### src/rtl/stb_host_adapter_pkg.sv
// Shared types and widths for the StreamTraceBuffer host adapter.
// Holds the command opcode enum, the adapter FSM state enum, the buffer
// interface widths and a helper that widens a status word to a response word.
package stb_host_adapter_pkg;

  localparam int TRB_WIDTH        = 32;
  localparam int TRB_CONTROL_BITS = 4;
  localparam int TRB_STATUS_BITS  = 8;

  typedef enum logic [1:0] {
    OP_CTRL_WR = 2'd0,
    OP_STAT_RD = 2'd1,
    OP_DATA_WR = 2'd2,
    OP_DATA_RD = 2'd3
  } stb_host_op_e;

  typedef enum logic [2:0] {
    ST_IDLE    = 3'd0,
    ST_CTRL_WR = 3'd1,
    ST_STAT_RD = 3'd2,
    ST_DATA_WR = 3'd3,
    ST_DATA_RD = 3'd4,
    ST_RSP     = 3'd5
  } stb_host_state_e;

  // Zero-extend a buffer status word into a response data word.
  function automatic logic [TRB_WIDTH-1:0] stb_status_to_word(
    input logic [TRB_STATUS_BITS-1:0] status
  );
    logic [TRB_WIDTH-1:0] word;
    word = '0;
    word[TRB_STATUS_BITS-1:0] = status;
    return word;
  endfunction

endpackage

### src/rtl/stb_rsp_slot.sv
// Single-entry ready/valid response register.
// The adapter only loads it when it is empty (or draining in the same cycle),
// so a load always wins over the drain.
module stb_rsp_slot #(
  parameter int WIDTH = 32
) (
  input  logic             CLK_I,
  input  logic             RST_NI,
  input  logic             load,
  input  logic [WIDTH-1:0] load_data,
  input  logic             load_last,
  input  logic             load_err,
  input  logic             rsp_ready,
  output logic             rsp_valid,
  output logic [WIDTH-1:0] rsp_data,
  output logic             rsp_last,
  output logic             rsp_err
);

  logic             valid_reg;
  logic [WIDTH-1:0] data_reg;
  logic             last_reg;
  logic             err_reg;

  // Capture a beat on load, release it on the consumer handshake.
  always_ff @(posedge CLK_I) begin
    if (!RST_NI) begin
      valid_reg <= 1'b0;
      data_reg  <= '0;
      last_reg  <= 1'b0;
      err_reg   <= 1'b0;
    end else if (load) begin
      valid_reg <= 1'b1;
      data_reg  <= load_data;
      last_reg  <= load_last;
      err_reg   <= load_err;
    end else if (valid_reg && rsp_ready) begin
      valid_reg <= 1'b0;
    end
  end

  assign rsp_valid = valid_reg;
  assign rsp_data  = data_reg;
  assign rsp_last  = last_reg;
  assign rsp_err   = err_reg;

endmodule

### src/rtl/stb_host_adapter.sv
// Host-side initiator for the StreamTraceBuffer CONTROL/STATUS/DATA ports.
// Executes one transport command at a time and returns its result on a
// single response stream. Every output comes straight from a register.
// Optional abort on a stalled buffer: define STB_HOST_TIMEOUT_EN.
module stb_host_adapter
  import stb_host_adapter_pkg::*;
#(
  parameter int LEN_WIDTH   = 8,
  parameter int TIMEOUT_CYC = 1024
) (
  input  logic                        CLK_I,
  input  logic                        RST_NI,
  input  logic                        CMD_VALID_I,
  output logic                        CMD_READY_O,
  input  logic [1:0]                  CMD_OP_I,
  input  logic [LEN_WIDTH-1:0]        CMD_LEN_I,
  input  logic [TRB_WIDTH-1:0]        CMD_DATA_I,
  output logic                        RSP_VALID_O,
  input  logic                        RSP_READY_I,
  output logic [TRB_WIDTH-1:0]        RSP_DATA_O,
  output logic                        RSP_LAST_O,
  output logic                        RSP_ERR_O,
  output logic                        CONTROL_VALID_O,
  input  logic                        CONTROL_READY_I,
  output logic [TRB_CONTROL_BITS-1:0] CONTROL_O,
  output logic                        STATUS_READY_O,
  input  logic                        STATUS_VALID_I,
  input  logic [TRB_STATUS_BITS-1:0]  STATUS_I,
  output logic                        DATA_VALID_O,
  input  logic                        DATA_READY_I,
  output logic [TRB_WIDTH-1:0]        DATA_O,
  output logic                        DATA_READY_O,
  input  logic                        DATA_VALID_I,
  input  logic [TRB_WIDTH-1:0]        DATA_I
);

  if (TRB_STATUS_BITS > TRB_WIDTH) begin : g_chk_status
    $error("status word wider than response data");
  end
  if (LEN_WIDTH > TRB_WIDTH) begin : g_chk_len
    $error("burst length wider than response data");
  end
  if (TIMEOUT_CYC < 2) begin : g_chk_tmo
    $error("TIMEOUT_CYC must be at least 2");
  end

  stb_host_state_e             state_reg, state_next;
  logic                        cmd_ready_reg, cmd_ready_next;
  logic                        control_valid_reg, control_valid_next;
  logic [TRB_CONTROL_BITS-1:0] control_reg, control_next;
  logic                        status_ready_reg, status_ready_next;
  logic                        data_valid_reg, data_valid_next;
  logic [TRB_WIDTH-1:0]        data_out_reg, data_out_next;
  logic                        data_ready_reg, data_ready_next;
  logic [LEN_WIDTH-1:0]        len_reg, len_next;
  logic [LEN_WIDTH-1:0]        count_reg, count_next;

  logic                        slot_load;
  logic [TRB_WIDTH-1:0]        slot_data;
  logic                        slot_last;
  logic                        slot_err;
  logic                        rsp_valid;
  logic                        buf_hs;
  logic                        timeout_hit;
  logic [TRB_WIDTH-1:0]        abort_data;

  // Any buffer-side handshake counts as progress.
  assign buf_hs = (control_valid_reg && CONTROL_READY_I) ||
                  (status_ready_reg  && STATUS_VALID_I)  ||
                  (data_valid_reg    && DATA_READY_I)    ||
                  (data_ready_reg    && DATA_VALID_I);

`ifdef STB_HOST_TIMEOUT_EN
  localparam int TMO_W = $clog2(TIMEOUT_CYC + 1);

  logic [TMO_W-1:0] tmo_cnt_reg;
  logic             tmo_busy;

  assign tmo_busy = (state_reg == ST_CTRL_WR) || (state_reg == ST_STAT_RD) ||
                    (state_reg == ST_DATA_WR) || (state_reg == ST_DATA_RD);

  // Idle-cycle counter; saturates so an abort blocked by a full slot still fires later.
  always_ff @(posedge CLK_I) begin
    if (!RST_NI || !tmo_busy || buf_hs) begin
      tmo_cnt_reg <= '0;
    end else if (tmo_cnt_reg != TMO_W'(TIMEOUT_CYC)) begin
      tmo_cnt_reg <= tmo_cnt_reg + 1'b1;
    end
  end

  assign timeout_hit = (tmo_cnt_reg == TMO_W'(TIMEOUT_CYC));

  // Words moved so far, reported as the payload of an aborted command.
  always_comb begin
    abort_data = '0;
    abort_data[LEN_WIDTH-1:0] = count_reg;
  end
`else
  assign timeout_hit = 1'b0;
  assign abort_data  = '0;
`endif

  // Next-state and next-output logic for the command sequencer.
  always_comb begin
    state_next         = state_reg;
    cmd_ready_next     = cmd_ready_reg;
    control_valid_next = control_valid_reg;
    control_next       = control_reg;
    status_ready_next  = status_ready_reg;
    data_valid_next    = data_valid_reg;
    data_out_next      = data_out_reg;
    data_ready_next    = data_ready_reg;
    len_next           = len_reg;
    count_next         = count_reg;
    slot_load          = 1'b0;
    slot_data          = '0;
    slot_last          = 1'b0;
    slot_err           = 1'b0;

    case (state_reg)
      ST_IDLE: begin
        if (CMD_VALID_I && cmd_ready_reg) begin
          cmd_ready_next = 1'b0;
          case (stb_host_op_e'(CMD_OP_I))
            OP_CTRL_WR: begin
              control_valid_next = 1'b1;
              control_next       = CMD_DATA_I[TRB_CONTROL_BITS-1:0];
              state_next         = ST_CTRL_WR;
            end
            OP_STAT_RD: begin
              status_ready_next = 1'b1;
              state_next        = ST_STAT_RD;
            end
            OP_DATA_WR: begin
              data_valid_next = 1'b1;
              data_out_next   = CMD_DATA_I;
              state_next      = ST_DATA_WR;
            end
            default: begin
              len_next   = CMD_LEN_I;
              count_next = '0;
              if (CMD_LEN_I == '0) begin
                // Empty burst: answer at once without touching the buffer.
                slot_load  = 1'b1;
                slot_last  = 1'b1;
                state_next = ST_RSP;
              end else begin
                data_ready_next = 1'b1;
                state_next      = ST_DATA_RD;
              end
            end
          endcase
        end
      end

      ST_CTRL_WR: begin
        if (CONTROL_READY_I) begin
          control_valid_next = 1'b0;
          slot_load          = 1'b1;
          slot_last          = 1'b1;
          state_next         = ST_RSP;
        end else if (timeout_hit) begin
          control_valid_next = 1'b0;
          slot_load          = 1'b1;
          slot_last          = 1'b1;
          slot_err           = 1'b1;
          slot_data          = abort_data;
          state_next         = ST_RSP;
        end
      end

      ST_STAT_RD: begin
        if (STATUS_VALID_I) begin
          status_ready_next = 1'b0;
          slot_load         = 1'b1;
          slot_data         = stb_status_to_word(STATUS_I);
          slot_last         = 1'b1;
          state_next        = ST_RSP;
        end else if (timeout_hit) begin
          status_ready_next = 1'b0;
          slot_load         = 1'b1;
          slot_last         = 1'b1;
          slot_err          = 1'b1;
          slot_data         = abort_data;
          state_next        = ST_RSP;
        end
      end

      ST_DATA_WR: begin
        if (DATA_READY_I) begin
          data_valid_next = 1'b0;
          slot_load       = 1'b1;
          slot_data       = TRB_WIDTH'(1);
          slot_last       = 1'b1;
          state_next      = ST_RSP;
        end else if (timeout_hit) begin
          data_valid_next = 1'b0;
          slot_load       = 1'b1;
          slot_last       = 1'b1;
          slot_err        = 1'b1;
          slot_data       = abort_data;
          state_next      = ST_RSP;
        end
      end

      ST_DATA_RD: begin
        if (data_ready_reg && DATA_VALID_I) begin
          // Slot was empty (ready only asserts then), so the word lands directly.
          slot_load       = 1'b1;
          slot_data       = DATA_I;
          count_next      = count_reg + 1'b1;
          data_ready_next = 1'b0;
          if (count_next == len_reg) begin
            slot_last  = 1'b1;
            state_next = ST_RSP;
          end
        end else if (timeout_hit && !rsp_valid) begin
          data_ready_next = 1'b0;
          slot_load       = 1'b1;
          slot_last       = 1'b1;
          slot_err        = 1'b1;
          slot_data       = abort_data;
          state_next      = ST_RSP;
        end else begin
          // Offer another word only once the slot is (or is becoming) empty.
          data_ready_next = !rsp_valid || RSP_READY_I;
        end
      end

      ST_RSP: begin
        if (rsp_valid && RSP_READY_I) begin
          cmd_ready_next = 1'b1;
          state_next     = ST_IDLE;
        end
      end

      default: begin
        cmd_ready_next = 1'b1;
        state_next     = ST_IDLE;
      end
    endcase
  end

  // State and output registers; reset abandons any command in flight.
  always_ff @(posedge CLK_I) begin
    if (!RST_NI) begin
      state_reg         <= ST_IDLE;
      cmd_ready_reg     <= 1'b1;
      control_valid_reg <= 1'b0;
      control_reg       <= '0;
      status_ready_reg  <= 1'b0;
      data_valid_reg    <= 1'b0;
      data_out_reg      <= '0;
      data_ready_reg    <= 1'b0;
      len_reg           <= '0;
      count_reg         <= '0;
    end else begin
      state_reg         <= state_next;
      cmd_ready_reg     <= cmd_ready_next;
      control_valid_reg <= control_valid_next;
      control_reg       <= control_next;
      status_ready_reg  <= status_ready_next;
      data_valid_reg    <= data_valid_next;
      data_out_reg      <= data_out_next;
      data_ready_reg    <= data_ready_next;
      len_reg           <= len_next;
      count_reg         <= count_next;
    end
  end

  stb_rsp_slot #(
    .WIDTH(TRB_WIDTH)
  ) u_rsp_slot (
    .CLK_I     (CLK_I),
    .RST_NI    (RST_NI),
    .load      (slot_load),
    .load_data (slot_data),
    .load_last (slot_last),
    .load_err  (slot_err),
    .rsp_ready (RSP_READY_I),
    .rsp_valid (rsp_valid),
    .rsp_data  (RSP_DATA_O),
    .rsp_last  (RSP_LAST_O),
    .rsp_err   (RSP_ERR_O)
  );

  assign RSP_VALID_O     = rsp_valid;
  assign CMD_READY_O     = cmd_ready_reg;
  assign CONTROL_VALID_O = control_valid_reg;
  assign CONTROL_O       = control_reg;
  assign STATUS_READY_O  = status_ready_reg;
  assign DATA_VALID_O    = data_valid_reg;
  assign DATA_O          = data_out_reg;
  assign DATA_READY_O    = data_ready_reg;

endmodule

### config.mk
export PLATFORM = asap7
export DESIGN_NAME = stb_host_adapter
export DESIGN_NICKNAME = d
export VERILOG_FILES = /design/src/rtl/stb_host_adapter_pkg.sv /design/src/rtl/stb_rsp_slot.sv /design/src/rtl/stb_host_adapter.sv
export SDC_FILE = /design/constraint.sdc
export NUM_CORES = 1
export LEC_CHECK = 0
export BUFFER_PORTS_ARGS = -buffer_cell BUFx2_ASAP7_75t_R
export CORE_MARGIN = 1
export CORE_UTILIZATION = 55
export CORNER = TC
export DETAILED_ROUTE_END_ITERATION = 12
export PLACE_DENSITY_LB_ADDON = 0.08
export SYNTH_ARGS = -nofsm -noshare
export SYNTH_HDL_FRONTEND = slang
export SYNTH_HIERARCHICAL = 1
export SYNTH_MINIMUM_KEEP_SIZE = 0
export SYNTH_SLANG_ARGS = --single-unit
export TNS_END_PERCENT = 100
### constraint.sdc
# times in ps, capacitances in fF
create_clock -name CLK_I -period 460 [get_ports CLK_I]
set_input_delay 115 -clock CLK_I [delete_from_list [all_inputs] [get_ports CLK_I]]
set_output_delay 115 -clock CLK_I [all_outputs]
set_load 2 [all_outputs]
==> run summary, run 1 <==
Iteration-0 DRC Markers = 115
switching power total = 247 uW
Syn Inst Count = 580
Synthesized Nets = 670
DRC = 0
critical path endpoint category = flop
Area growth syn-to-layout = 17.5%
Routability Congestion = 0.561
Final Net Count = 810
CP cell instances = AND2x2 -> AND4x1 -> AND4x1 -> OR4x1 -> OR2x2 -> BUFx6f -> AND2x2 -> OA21x2
clk slew on worst S/H paths = 28 ps
aggregate routed wire length = 1390 um
wl on M2 = 520 um
vias in the first global route = 5046
Die Ht = 13.4 um
Crit-path slowest cell = DFFHQNx1
asr flop ratio synth = 0
leading cell type in the layout, fill and taps excluded = BUFx2
# port buffers = 165
Top Layer Used = M5
first-pass GRT wire length = 2260 um
flops & latches, synth = 95
Slew Viols, Final = 0
crit start category = flop
IR drop worst, VDD = 2380 uV
Syn Area/Cell = 0.124 sq um
final std cells w/o fill = 807
crit-path max FO = 69
ANT cells = 0
placed insts = 791
crit path kind = reg -> reg
Post-CTS Repair Setup Buffers = 0
Worst Hold Class = reg -> reg
slew at the pin closest to its max-slew limit = 136 ps
DR vias/cell = 6.43
logic gate share of total power = 0.363
Synth cell types = 36
Synth warnings = 33
Initial Util = 0.571
clock buffer count from CTS = 9
final hold vios = 0
Syn Std Cell Area = 71.6 sq um
Buf/Inv on CP = 1
Pwr per Cell Area = 8460 nW/um^2
sw frac = 0.347
cells taking the most area after synthesis = DFFHQNx1 39%, OA211x2 8.6%, AND2x2 7.4%
die footprint = 180 sq um
Worst-Skew Late Latency = 66 ps
leak pwr = 84.7 nW
CP arrival = 430 ps
crit share post-route = 0.819
CTS Sinks = 95
count of final setup violators = 0
M4 wire len = 147 um
Post-DP HPWL = 1030 um
M3 routed WL = 611 um
most area-hungry cell type in the Yosys netlist = DFFHQNx1
clock share of power = 0.200
I/O pins = 166
largest net degree at the start of global routing = 92
Synth top area share = 0.387
crit path time final = 377 ps
hold_buf cts = 0
register area share after synthesis = 0.387
Final Skew = 4.56 ps
GRT Overall Usage = 0.0958
Max H-tree Level = 3
number of antenna-violating nets in the routed design = 0
Max Cap Violations = 0
RSZ-0062 raised after global routing = no
# rows = 41
status = complete, no violations
Fmax = 2.65 GHz
die span in x = 13.4 um
ys flop type = DFFHQNx1
Post-CTS Resized = 0
Core Area = 126 sq um
most frequent cells in the layout = 166 x BUFx2, 95 x DFFHQNx1, 91 x INVx1, 61 x AND2x2
Slew HR = 0.575
DR vias = 5186
CTS max path bufs = 2
Pint = 465 uW
average wire per standard cell = 1.72 um
crit-path max cell delay = 81 ps
CTS tree = done
Critical Path RT = 513 ps
fill count = 724
TNS Setup = 0 ps
Clock Tree Root = BUFx4
Reg power frac = 0.437
family with the most delay on the worst path = simple AND/OR/NAND/NOR gates
layout cell share with drive strength beyond 1 = 0.503
1st-pass router iterations = 4
total gr overflow = 0
layer usage:
metal	vias to the layer above	global-route usage
M3	338	0.169
M1	2156	-
M7	-	0
M4	109	0.0441
M5	0	0.0545
M2	2583	0.209
M6	0	0
metrics by stage:
step | util | power (mW) | instance area [sq um] | hold slack, ps | setup WS (ps)
floorplan | - | 0.552 | 71.6 | 56.9 | 113
global placement | 0.657 | 0.579 | 82.5 | 59.6 | 63.8
detailed placement | 0.657 | 0.581 | 82.5 | 59.5 | 60.5
CTS | 0.671 | 0.716 | 84.2 | 60.2 | 87.4
global route | 0.671 | 0.737 | 84.2 | 64.3 | 69.4
finish | 0.671 | 0.713 | 84.2 | 59.3 | 83.1
power groups by stage:
stage,logic (mW),clock network [mW],registers (mW)
after floorplan,0.235,0,0.317
after global placement,0.257,0,0.322
after detailed placement,0.258,0,0.323
after CTS,0.259,0.146,0.312
after global routing,0.272,0.152,0.314
final,0.258,0.143,0.312
final cells by class:
class	count	area, sq um	area share
Multi-Input combinational cell	350	35.6	0.423
Sequential cell	95	27.7	0.329
Timing Repair Buffer	171	12.7	0.150
Inverter	92	4.04	0.0480
Tap cell	82	2.39	0.0284
Clock buffer	12	1.40	0.0166
Clock inverter	4	0.321	0.00381
Tie cell	1	0.0437	0.000519
cell usage after synthesis, types with 7 or more instances:
| library cell | n |
|---|---|
| OAI21x1 | 7 |
| OA21x2 | 43 |
| AO22x1 | 7 |
| NOR2x1 | 40 |
| AO21x1 | 11 |
| OA211x2 | 53 |
| INVx1 | 91 |
| DFFHQNx1 | 95 |
| NAND2x1 | 53 |
| AND2x2 | 61 |
| AND4x1 | 10 |
| BUFx2 | 18 |
| OR3x1 | 10 |
| AND3x1 | 13 |
| BUFx3 | 16 |
logic make-up after synthesis:
| family | share of synthesized area |
|---|---|
| flip-flops | 0.387 |
| buffers and inverters | 0.115 |
| AND/OR/NAND/NOR | 0.255 |
| AO/OA/AOI/OAI | 0.218 |
| XOR/XNOR | 0.0248 |
| other | 0.000611 |
worst paths after layout:
kind                start                     end  slack (ps)  depth (start not counted)
max          state_reg[1]  u_rsp_slot/rsp_data[2]          83                          8
min          DATA_VALID_O            DATA_VALID_O          59                          1
max reg2reg  state_reg[1]  u_rsp_slot/rsp_data[2]          83                          8
min reg2reg  DATA_VALID_O            DATA_VALID_O          59                          1
No activity file was read; power rests on OpenSTA's default activity.
==> run 2, diff against run 1 <==
CORE_UTILIZATION = 53   (was 55)
clock period = 360 ps   (was 460 ps; I/O delays follow)
==> run 2 against run 1 <==
Net effect: register-to-register slack worse by 42 ps; total power is 30% higher; utilization is 1.9 points lower; sequential power is 27% higher; clock skew is 0.75 ps higher; cell area is 1.4% higher; critical path type unchanged; largest cell class unchanged; largest power group unchanged; highest routed layer unchanged.
==> run summary, run 2 (synthesis gave the netlist of run 1 again) <==
DR vias/cell = 6.43
Placed Instance Area = 83.7 sq um
switching power total = 315 uW
Post-DP HPWL = 1080 um
crit path kind = reg -> reg
clk slew on worst S/H paths = 27 ps
total gr overflow = 0
clock share of power = 0.193
hold_buf cts = 0
DRC = 0
most frequent cells in the layout = 168 x BUFx2, 95 x DFFHQNx1, 91 x INVx1, 61 x AND2x2
placed insts = 802
slew at the pin closest to its max-slew limit = 115 ps
Critical Path RT = 422 ps
leak pwr = 87.2 nW
vias in the first global route = 5182
aggregate routed wire length = 1420 um
logic gate share of total power = 0.381
Slew HR = 0.640
largest net degree at the start of global routing = 48
Multi-input gate area = 35.6 sq um
crit share post-route = 0.887
# rows = 42
Worst Hold Class = in -> reg
Fmax = 3.13 GHz
status = complete, no violations
die span in x = 13.6 um
CTS Sinks = 95
Final Net Count = 819
CP arrival = 381 ps
Post-CTS Repair Setup Buffers = 0
RSZ-0062 raised after global routing = no
Final WS setup = 40.7 ps
# port buffers = 165
1st-pass router iterations = 3
Routability Congestion = 0.559
Final Skew = 5.31 ps
clock buffer count from CTS = 9
critical path endpoint category = flop
ANT cells = 0
Pint = 610 uW
GRT Overall Usage = 0.0957
Initial Util = 0.547
IR drop worst, VDD = 3100 uV
Core Area = 131 sq um
TNS Setup = 0 ps
FF/Latch Area = 27.7 sq um
CTS tree = done
Clock Tree Root = BUFx4
I/O pins = 166
fill count = 746
final hold vios = 0
number of antenna-violating nets in the routed design = 0
Worst-Skew Late Latency = 67 ps
average wire per standard cell = 1.73 um
crit-path max FO = 24
Pwr per Cell Area = 10800 nW/um^2
Post-CTS Resized = 0
leading cell type in the layout, fill and taps excluded = BUFx2
final instance area = 85.4 sq um
final std cells w/o fill = 818
sw frac = 0.341
CTS max path bufs = 2
first-pass GRT wire length = 2300 um
Iteration-0 DRC Markers = 97
Reg power frac = 0.426
Place WS = 9.05 ps
DR vias = 5262
Max Cap Violations = 0
crit path time final = 319 ps
Area growth syn-to-layout = 19.1%
layout cell share with drive strength beyond 1 = 0.510
Power Total = 926 uW
Die Ht = 13.6 um
die footprint = 186 sq um
Max H-tree Level = 3
Slew Viols, Final = 0
crit start category = flop
count of final setup violators = 0
## run 2: changes by cell type in the layout (fill, tap and decap cells not counted)
cell	change
BUFx3	+3
BUFx6f	+6
BUFx2	+2
INVx3	-1
INVx5	-1
## run 2: routing by layer
layer / up-vias / global-route usage / routed length, um
M4: 116 / 0.0396 / 134
M6: 0 / 0 / 0
M2: 2681 / 0.199 / 545
M1: 2174 / - / -
M3: 291 / 0.180 / 628
M5: 0 / 0.0537 / 108
M7: - / 0 / 0
## run 2: worst max-delay path: stages (launching register included)
cell and delay, ps:
DFFHQNx1 82, INVx1 35, AND4x1 35, OR4x1 44, OR2x2 32, BUFx6f 30
AND2x2 28, OA21x2 23
## run 2: per-stage QoR
step / util / hold WS, ps
2_1_floorplan: - / 56.9
3_3_place_gp: 0.639 / 59.3
3_5_place_dp: 0.639 / 60.0
4_1_cts: 0.651 / 49.9
5_1_grt: 0.651 / 46.4
6_report: 0.651 / 51.9
## run 2: final timing paths
path	startpoint	endpoint	slack, ps	cells after the start
hold / removal	CMD_DATA_I[16]	DATA_O[16]	52	2
setup reg to reg	state_reg[0]	u_rsp_slot/rsp_data[14]	41	7
setup / recovery	state_reg[0]	u_rsp_slot/rsp_data[14]	41	7
hold reg to reg	DATA_VALID_O	DATA_VALID_O	61	1
## run 2: area by class of cell
cell class,count,area share
Multi-Input combinational cell,350,0.417
Clock inverter,2,0.00171
Tie cell,1,0.000512
Sequential cell,95,0.325
Tap cell,84,0.0287
Timing Repair Buffer,180,0.162
Clock buffer,14,0.0181
Inverter,92,0.0473
## run 2: power by group through the flow
| stage | clock (mW) | combinational (mW) | sequential (mW) |
|---|---|---|---|
| final | 0.179 | 0.352 | 0.395 |
| after global routing | 0.191 | 0.370 | 0.397 |
| after CTS | 0.182 | 0.353 | 0.395 |
| after detailed placement | 0 | 0.352 | 0.409 |
| after global placement | 0 | 0.349 | 0.408 |
| after floorplan | 0 | 0.300 | 0.405 |
